<file path="src/rtl/serial_adder_pkg.sv">
// serial_adder_pkg: shared FSM state encoding and sizing helper for the digit-serial adder
package serial_adder_pkg;

    typedef logic [1:0] state_t;

    localparam state_t IDLE = 2'd0;
    localparam state_t RUN  = 2'd1;
    localparam state_t DONE = 2'd2;

    // Digit counter width; a single-digit configuration still needs one bit.
    function automatic int cnt_width(input int ndig);
        return (ndig > 1) ? $clog2(ndig) : 1;
    endfunction

endpackage

</file>
<file path="src/rtl/serial_adder_digit_adder.sv">
// digit_adder: combinational DIGIT-bit ripple of full-adder cells, also exposing the carry into the MSB
module digit_adder
    import serial_adder_pkg::*;
#(
    parameter int DIGIT = 2
) (
    input  logic [DIGIT-1:0] x,
    input  logic [DIGIT-1:0] y,
    input  logic             cin,
    output logic [DIGIT-1:0] s,
    output logic             cout,
    output logic             c_msb
);

    logic [DIGIT:0] c;

    // Ripple the carry LSB to MSB through one full-adder cell per bit.
    always_comb begin
        c[0] = cin;
        for (int i = 0; i < DIGIT; i++) begin
            s[i]     = x[i] ^ y[i] ^ c[i];
            c[i + 1] = (x[i] & y[i]) | (c[i] & (x[i] ^ y[i]));
        end
    end

    assign cout  = c[DIGIT];
    assign c_msb = c[DIGIT-1];

endmodule

</file>
<file path="src/rtl/serial_adder.sv">
// serial_adder: digit-serial adder/subtractor, DIGIT bits per clock, LSB digit first
module serial_adder
    import serial_adder_pkg::*;
#(
    parameter int WIDTH = 8,
    parameter int DIGIT = 2
) (
    input  logic             clk,
    input  logic             rst_n,
    input  logic             start,
    input  logic             sub,
    input  logic [WIDTH-1:0] a,
    input  logic [WIDTH-1:0] b,
    input  logic             carry_in,
    output logic             busy,
    output logic             done,
    output logic [WIDTH-1:0] sum,
    output logic             carry,
    output logic             overflow
);

    localparam int NDIG = WIDTH / DIGIT;
    localparam int CW   = cnt_width(NDIG);

    generate
        if (WIDTH < 1 || DIGIT < 1 || DIGIT > WIDTH || (WIDTH % DIGIT) != 0) begin : g_bad_params
            $error("serial_adder: need WIDTH >= 1, 1 <= DIGIT <= WIDTH and WIDTH %% DIGIT == 0");
        end
    endgenerate

    state_t           state;
    logic [WIDTH-1:0] a_sr;
    logic [WIDTH-1:0] b_sr;
    logic [WIDTH-1:0] acc;
    logic [WIDTH-1:0] acc_next;
    logic [CW-1:0]    cnt;
    logic             cy;
    logic [DIGIT-1:0] d_sum;
    logic             d_cout;
    logic             d_cmsb;
    logic             last;
    logic             accept;

    digit_adder #(.DIGIT(DIGIT)) u_digit (
        .x     (a_sr[DIGIT-1:0]),
        .y     (b_sr[DIGIT-1:0]),
        .cin   (cy),
        .s     (d_sum),
        .cout  (d_cout),
        .c_msb (d_cmsb)
    );

    // New digit enters at the MSB side; the concat-and-shift form stays legal when DIGIT == WIDTH.
    assign acc_next = WIDTH'({d_sum, acc} >> DIGIT);
    assign last     = cnt == CW'(NDIG - 1);
    assign accept   = start && (state == IDLE || state == DONE);
    assign busy     = state == RUN;
    assign done     = state == DONE;

    // Control FSM, operand shift registers and result publication on the final digit.
    always_ff @(posedge clk or negedge rst_n) begin
        if (!rst_n) begin
            state    <= IDLE;
            a_sr     <= '0;
            b_sr     <= '0;
            acc      <= '0;
            cnt      <= '0;
            cy       <= 1'b0;
            sum      <= '0;
            carry    <= 1'b0;
            overflow <= 1'b0;
        end else if (accept) begin
            state <= RUN;
            a_sr  <= a;
            b_sr  <= b ^ {WIDTH{sub}};
            cy    <= sub | carry_in;
            cnt   <= '0;
        end else if (state == RUN) begin
            a_sr <= a_sr >> DIGIT;
            b_sr <= b_sr >> DIGIT;
            acc  <= acc_next;
            cy   <= d_cout;
            cnt  <= last ? cnt : cnt + 1'b1;
            if (last) begin
                state    <= DONE;
                sum      <= acc_next;
                carry    <= d_cout;
                overflow <= d_cout ^ d_cmsb;
            end
        end else begin
            state <= IDLE;
        end
    end

endmodule

</file>
<file path="config.mk">
export PLATFORM = asap7
export DESIGN_NAME = serial_adder
export DESIGN_NICKNAME = d
export VERILOG_FILES = /design/src/rtl/serial_adder_pkg.sv /design/src/rtl/serial_adder_digit_adder.sv /design/src/rtl/serial_adder.sv
export SDC_FILE = /design/constraint.sdc
export NUM_CORES = 1
export LEC_CHECK = 0
export ABC_AREA = 1
export BUFFER_PORTS_ARGS = -buffer_cell BUFx2_ASAP7_75t_R
export CAP_MARGIN = 20
export CORE_AREA = 1.2 1.2 8.6 8.8
export CORNER = TC
export CTS_CLUSTER_SIZE = 10
export DETAILED_ROUTE_END_ITERATION = 10
export DIE_AREA = 0 0 9.8 10
export GPL_TIMING_DRIVEN = 0
export PLACE_DENSITY = 0.8
export SETUP_SLACK_MARGIN = 10.0
export SLEW_MARGIN = 0
export SYNTH_ARGS = -nofsm -noshare
export SYNTH_HDL_FRONTEND = slang
export SYNTH_SLANG_ARGS = --single-unit
</file>
<file path="constraint.sdc">
# times in ps, capacitances in fF
create_clock -name clk -period 255 [get_ports clk]
set_clock_uncertainty 5 [all_clocks]
set_input_delay 51 -clock clk [delete_from_list [all_inputs] [get_ports clk]]
set_output_delay 51 -clock clk [all_outputs]
set_load 2 [all_outputs]
</file>
==> results of run 1 <==
cells by family after synthesis:
logic type,Yosys count
flops,37
compound gates,57
fa+ha+maj,2
other cells,1
simple gates,43
buf+inv,46
xor+xnor,9
through the flow:
stage | setup WS (ps) | hold WS (ps)
after global placement | -5.64 | 50.6
after detailed placement | -6.24 | 51.1
final | 2.02 | 4.44
after floorplan | 10.3 | 24.8
after global routing | -6.87 | 1.61
after CTS | 2.15 | 3.49
per-layer routing:
metal,share of wire [%],GRT usage (%)
M4,9.9,2.49
M5,4.8,2.73
M6,0,0
M3,49,12.5
M2,35,14.9
M7,0,0
cell type report:
| class | count | area [um2] |
|---|---|---|
| sequential | 37 | 14.0 |
| buffer | 12 | 1.71 |
| clock inverter | 2 | 0.160 |
| tap | 54 | 1.57 |
| tie | 37 | 1.62 |
| clock buffer | 6 | 0.539 |
| timing repair buffer | 42 | 3.50 |
| inverter | 34 | 1.60 |
| fill | 291 | 16.0 |
| multi-input combinational | 111 | 12.8 |
critical path, delay by kind of cell, from the launching register on:
kind	cells	cell delay, ps
simple gates	1	9
buf+inv	4	66
flops	1	67
sequential cells by signal, indices dropped and copies added (netlist names):
signal and count:
a_sr 8, b_sr 8, sum 8, acc 6, cnt 2, state 2, carry 1, cy 1
overflow 1
how the worst max path moves through the flow:
stage,from,end,cells after the start
2_1_floorplan,b_sr[0],overflow,6
3_3_place_gp,b_sr[0],sum[7],5
3_5_place_dp,b_sr[0],acc[7],5
4_1_cts,state[1],busy,5
5_1_grt,state[1],busy,5
6_report,state[1],busy,5
repair_timing:
item	CTS	global route
endpoints found under the setup margin	5	23
pin swaps	2	2
resized for setup	10	12
hold buffers	0	0
setup buffers	10	1
cloned	0	1
power by group through the flow:
stage	sequential, W	clock, W	combinational, W
final	0.000323	0.0000965	0.000632
after global routing	0.000329	0.000103	0.000665
after CTS	0.000323	0.0000976	0.000601
after detailed placement	0.000328	0	0.000535
after global placement	0.000327	0	0.000530
after floorplan	0.000323	0	0.000462
cells in the mapped netlist:
master	number	area [um2]
AO21x1	6	0.525
FAx1	2	0.408
NOR2x2	2	0.292
NAND2x1	28	2.45
DFFASRHQNx1	37	14.0
BUFx12f	2	0.525
AOI21x1	17	1.98
OAI22x1	2	0.292
NOR2x1	9	0.787
BUFx2	2	0.146
NOR3x1	2	0.321
AO22x1	2	0.262
INVx1	32	1.40
AOI22x1	3	0.437
OAI21x1	26	3.03
OR2x2	1	0.0875
BUFx3	5	0.437
OA21x2	1	0.102
XOR2x2	8	1.28
INVx2	2	0.117
AND2x4	1	0.146
BUFx6f	3	0.437
TIEHIx1	1	0.0437
XNOR2x2	1	0.160
layout by cell type, fill, tap and decap left out:
cell	Yosys	layout
BUFx12f	2	2
AND2x4	1	1
OA21x2	1	1
OAI21x1	26	26
INVx2	2	3
AO22x1	2	2
NAND2x1	28	24
DFFASRHQNx1	37	37
INVx1	32	29
OR2x2	1	1
AOI22x1	3	3
NOR2x1	9	9
NOR3x1	2	2
BUFx3	5	13
BUFx6f	3	9
OAI22x1	2	2
NAND2x2	0	4
NOR2x2	2	2
XOR2x2	8	8
BUFx2	2	34
INVx4	0	2
BUFx4f	0	1
AOI21x1	17	17
AO21x1	6	6
XNOR2x2	1	1
FAx1	2	2
TIEHIx1	1	37
BUFx8	0	1
INVx3	0	2
==> impl_summary.txt, run 1 <==
----------------------------------------------------
[Global route]
  Via count of the first global-routing pass ... 1843
  All-layer global routing usage ... 6.66%
  First-pass GRT wire length ... 836 um
  Total congestion overflow ... 0
  Largest net degree at the start of global routing ... 38

[Place]
  Total placed cells including tap cells ... 315
  RePlAce Congestion ... 0.508
  Placed instance area ... 35.0 um2
  Number of port buffers ... 30
  HPWL after DPL ... 343 um

[Power]
  Int Power ... 0.000593 W
  Overall power consumption ... 0.00105 W
  Total power divided by cell area ... 28000 nW/um2
  Worst vdd ir ... 6.81 mV
  Clk network pwr share ... 9.2%
  Lkg Pwr ... 24.4 nW
  Switching power total ... 0.000459 W
  Sw Ratio ... 43.6%
  Combinational share of power ... 60.1%
  Seq pwr share ... 30.7%

[Setup path]
  Critical-path cell with the highest stage delay ... DFFASRHQNx1
  Cells traversed along the worst timing path ... BUFx6f > INVx4 > NOR2x2 > BUFx6f > BUFx6f
  Worst setup EP type ... primary output
  Reg2reg end ... sum[7]
  Critical setup path kind ... flop to primary output
  Worst-path maximum fanout ... 2
  Depth of the most critical reg-to-reg path ... 6
  Signal arrival time at the worst endpoint ... 197 ps
  Critical path's most frequent cell ... BUFx6f
  Crit Reg-Reg Startpoint ... b_sr[0]
  Setup slack of the most critical reg-to-reg path ... 11 ps
  Required time at the endpoint of the critical path ... 199 ps
  Largest stage delay on the critical path ... 67 ps
  Critical Path Source Type ... flop

[Floorplanning]
  Effective utilization at floorplan ... 55.5%
  Core area ... 53.5 um2
  Die ar. ... 98.0 um2
  Die boundary width ... 9.80 um
  Die Height ... 10 um
  Row count ... 27
  Num ports ... 33

[Min path]
  Hold-critical path depth ... 3
  Hold Path Class ... input pin to flop
  Hold worst-path end ... a_sr[7]
  Hold wc startpoint ... a[7]

[Outcome]
  Run status ... complete, no violations

[Route]
  Amount of wire on M4 after detailed routing ... 49 um
  DRT Pass-1 Iters ... 3
  Count of vias placed by the detailed router ... 1895
  Average wire per standard cell ... 1.48 um
  Antenna Violating Nets Remaining ... 0
  Detailed-routed wire length on M3 ... 245 um
  Detailed router's first-iteration violation count ... 27
  WL M2 ... 175 um
  Post-detailed-routing wire length ... 495 um
  DRC ... 0
  Vias per cell ... 5.66

[STA]
  Max transition margin ... 49.1%
  Transition at the pin with the smallest max-transition slack ... 163 ps
  Highest attainable clock frequency ... 3950 MHz
  Total negative slack for setup checks ... 0 ps
  Setup repair after global routing missed its margin ... true
  Final-report max-slew violation count ... 0
  Min Tclk post-route ... 253 ps
  Finish-stage setup viols ... 0
  Final worst path period share ... 99.2%
  Number of hold violations in the final report ... 0

[Synth]
  Number of cells produced by synthesis ... 195
  Synthesized cell area ... 29.7 um2
  Dominant combinational cell family by area after synthesis ... compound AO/OA/AOI/OAI gates
  Sequential cell area fraction in the yosys report ... 47.2%
  XOR/XNOR Fraction of Synth Area ... 4.86%
  Compound-gate portion of the synthesized area ... 22.3%
  Post-synthesis share of cell area spent on full adders, half adders and majority gates ... 1.37%
  Avg Inst Size Synth ... 0.152 um2
  Post-synthesis simple-gate area fraction ... 13.7%
  Post-synthesis sequential element count ... 37
  Number of library cell types mapped by synthesis ... 24
  Yosys warning total ... 1

[Finish]
  Final instance area ... 37.5 um2
  Ratio of cells with drive above 1 in the final layout ... 30.2%
  Utilization after layout ... 70.1%
  Final net count ... 303
  Finished Layout Cells ... 335
  Area growth, synth to finish ... 26.4%
  N_diodes ... 0

[CTS]
  Latest clock arrival within the worst-skew pair ... 53 ps
  CTS tree ... done
  Deepest level of the CTS H-tree ... 2
  CTS Buf Count ... 5
  Clock net sink count ... 37
  Number of buffers on the longest clock path ... 2
  Clock-pin slew of the registers on the worst-case setup and hold paths ... 36 ps
  Clock root cell ... BUFx2

[Flow run]
  Max-capacitance violation count ... 0

----------------------------------------------------
No activity file was read; power rests on OpenSTA's default activity.
==> run 2: changes to the inputs <==
--- a/config.mk
+++ b/config.mk
@@ -10,11 +10,11 @@
 export CAP_MARGIN = 20
 export CORE_AREA = 1.2 1.2 8.6 8.8
 export CORNER = TC
-export CTS_CLUSTER_SIZE = 10
+export CTS_CLUSTER_SIZE = 20
 export DETAILED_ROUTE_END_ITERATION = 10
 export DIE_AREA = 0 0 9.8 10
 export GPL_TIMING_DRIVEN = 0
-export PLACE_DENSITY = 0.8
+export PLACE_DENSITY = 0.82
 export SETUP_SLACK_MARGIN = 10.0
 export SLEW_MARGIN = 0
 export SYNTH_ARGS = -nofsm -noshare
==> run 2 against run 1 <==
  * Sequential cell count unchanged
  * Maximum frequency up 0.75%
  * First-iteration DRC count increased by 3.7%
  * Worst setup slack better by 1.9 ps
  * Clock-buffer cell count stayed put
  * Combinational power fell by 0.6%
  * Critical path depth unchanged
  * Core utilization down 0.082 points
  * Routed wire length fell by 5.3%
  * Sequential share of layout area about the same
  * Largest cell class unchanged
  * Largest power group unchanged
==> impl_summary.txt, run 2 (synthesized netlist as in run 1, its figures left out) <==
----------------------------------------------------
[Route]
  DRC ... 0 (unchanged)
  DRT Pass-1 Iters ... 2 (-1)
  Detailed router's first-iteration violation count ... 28 (+3.7%)
  Average wire per standard cell ... 1.39 um (-5.8%)
  Antenna Violating Nets Remaining ... 0 (unchanged)
  Count of vias placed by the detailed router ... 1861 (-1.8%)
  Post-detailed-routing wire length ... 469 um (-5.3%)
  Vias per cell ... 5.52 (-2.4%)

[CTS]
  Clock-pin slew of the registers on the worst-case setup and hold paths ... 35 ps (about the same)
  Clock net sink count ... 37 (unchanged)
  CTS Buf Count ... 5 (unchanged)
  Deepest level of the CTS H-tree ... 2 (unchanged)
  Latest clock arrival within the worst-skew pair ... 54 ps (about the same)
  Number of buffers on the longest clock path ... 2 (unchanged)
  Clock root cell ... BUFx2
  Hold_buf cts ... 0 (unchanged)
  CTS tree ... done

[Setup path]
  Cells traversed along the worst timing path ... BUFx6f > INVx4 > NOR2x2 > BUFx6f > BUFx6f
  Critical Path Source Type ... flop
  Total stage count of the critical path ... 5 (unchanged)
  Critical setup path kind ... flop to primary output
  Cell family with the largest share of critical-path delay ... flip-flops
  Critical path's most frequent cell ... BUFx6f
  Critical-path cell with the highest stage delay ... DFFASRHQNx1
  Signal arrival time at the worst endpoint ... 195 ps (-2 ps)
  Required time at the endpoint of the critical path ... 199 ps (about the same)
  Worst-path maximum fanout ... 2 (unchanged)
  Count of buffering cells on the critical path with inverters included ... 4 (unchanged)
  Worst setup EP type ... primary output
  Largest stage delay on the critical path ... 66 ps (about the same)
  Depth of the most critical reg-to-reg path ... 6 (unchanged)

[Global route]
  Largest net degree at the start of global routing ... 38 (unchanged)
  All-layer global routing usage ... 6.29% (-0.38 points)
  First-pass GRT wire length ... 803 um (-3.9%)
  Via count of the first global-routing pass ... 1754 (-4.8%)
  Total congestion overflow ... 0 (unchanged)

[Place]
  HPWL after DPL ... 334 um (-2.7%)
  Placed instance area ... 35.0 um2 (unchanged)
  RePlAce Congestion ... 0.518 (+2.1%)
  Number of port buffers ... 30 (unchanged)

[STA]
  Final worst hold slack ... 5.23 ps (+0.789 ps)
  Max transition margin ... 50.6% (+1.5 points)
  Setup repair after global routing missed its margin ... true
  Final-report max-slew violation count ... 0 (unchanged)
  Highest attainable clock frequency ... 3980 MHz (+0.75%)
  Transition at the pin with the smallest max-transition slack ... 158 ps (-4.79 ps)
  Min Tclk post-route ... 251 ps (-1.89 ps)
  Finish-stage setup viols ... 0 (unchanged)
  Final worst path period share ... 98.5% (-0.74 points)
  Number of hold violations in the final report ... 0 (unchanged)

[Min path]
  Hold-critical path depth ... 3 (unchanged)
  Hold Path Class ... input pin to flop

[Finish]
  Registers with the most flip-flops ... a_sr x8, b_sr x8, sum x8
  Final instance area ... 37.5 um2 (-0.12%)
  Utilization after layout ... 70.0% (-0.082 points)
  Final net count ... 305 (+0.66%)
  Number of fillers in the final layout ... 272 (-6.5%)
  Area growth, synth to finish ... 26.2%
  Most frequent cells in the layout ... DFFASRHQNx1, TIEHIx1, BUFx2
  Ratio of cells with drive above 1 in the final layout ... 30.0% (-0.21 points)
  N_diodes ... 0 (unchanged)

[Power]
  Int Power ... 0.000595 W (+0.38%)
  Sw Ratio ... 43.1% (-0.57 points)
  Total power divided by cell area ... 27900 nW/um2 (-0.52%)
  Seq pwr share ... 30.9% (+0.2 points)
  Switching power total ... 0.000450 W (-1.9%)
  Lkg Pwr ... 24.4 nW (-0.21%)
  Worst vdd ir ... 7.09 mV (+4.1%)
  Combinational share of power ... 60.0% (about the same)
  Clk network pwr share ... 9.1% (about the same)

[Floorplanning]
  Num ports ... 33 (unchanged)
  Die ar. ... 98.0 um2 (unchanged)
  Die boundary width ... 9.80 um (unchanged)
  Effective utilization at floorplan ... 55.5% (unchanged)
  Row count ... 27 (unchanged)
  Die Height ... 10 um (unchanged)
  Core area ... 53.5 um2 (unchanged)

[Flow run]
  Max-capacitance violation count ... 0 (unchanged)

[Outcome]
  Run status ... complete, no violations

----------------------------------------------------
run 2: worst paths after layout:
path	slack, ps	start	endpoint
setup / recovery	4	state[1]	busy
hold / removal	5	a[6]	a_sr[6]
setup reg to reg	10	b_sr[0]	sum[7]
hold reg to reg	48	acc[3]	sum[1]
max in group asynchronous	194	rst_n	a_sr[2]
min in group asynchronous	17	rst_n	cnt[1]
run 2: final cells by class:
type	count	area [um2]	share of cell area, %
Clock buffer	6	0.539	1.44
Clock inverter	2	0.160	0.428
Sequential cell	37	14.0	37.4
Multi-Input combinational cell	111	12.6	33.7
Timing Repair Buffer	44	3.62	9.65
Tap cell	54	1.57	4.20
Buffer	12	1.71	4.55
Tie cell	37	1.62	4.32
Inverter	34	1.62	4.32
run 2: power groups by stage:
| stage | clock network [W] | registers, W | logic, W |
|---|---|---|---|
| after floorplan | 0 | 0.000323 | 0.000462 |
| after global placement | 0 | 0.000326 | 0.000529 |
| after detailed placement | 0 | 0.000327 | 0.000534 |
| after CTS | 0.0000965 | 0.000321 | 0.000595 |
| after global routing | 0.000102 | 0.000327 | 0.000662 |
| final | 0.0000952 | 0.000323 | 0.000628 |
run 2: what timing repair did:
item	in CTS	in global routing
gates cloned	0	1
setup buffers	9	4
gates resized for setup	9	11
endpoints found under the hold margin	0	0
pin swaps	2	6
setup endpoints to repair	5	24
run 2: tightest hold or removal path, delay by kind of cell:
family | cells | cell delay, ps
AO/OA/AOI/OAI | 1 | 9
buffers and inverters | 2 | 23
run 2: metrics by stage:
step                      TNS [ps]  instances  total power, W  worst slack [ps]
after global routing         -12.0        337         0.00109             -7.82
after CTS                        0        332         0.00101              2.62
after global placement       -5.36        315        0.000855             -2.70
after detailed placement     -9.57        315        0.000861             -4.43
final                            0        337         0.00105              3.92
after floorplan                  0        231        0.000785              10.3
run 2: per-layer routing:
metal	vias to the layer above	wire length [um]	track usage, %
M1	736	-	-
M2	1009	168	13.6
M3	93	242	12.4
M4	23	37	2.45
M5	0	20	2.25
M6	0	0	0
M7	-	0	0
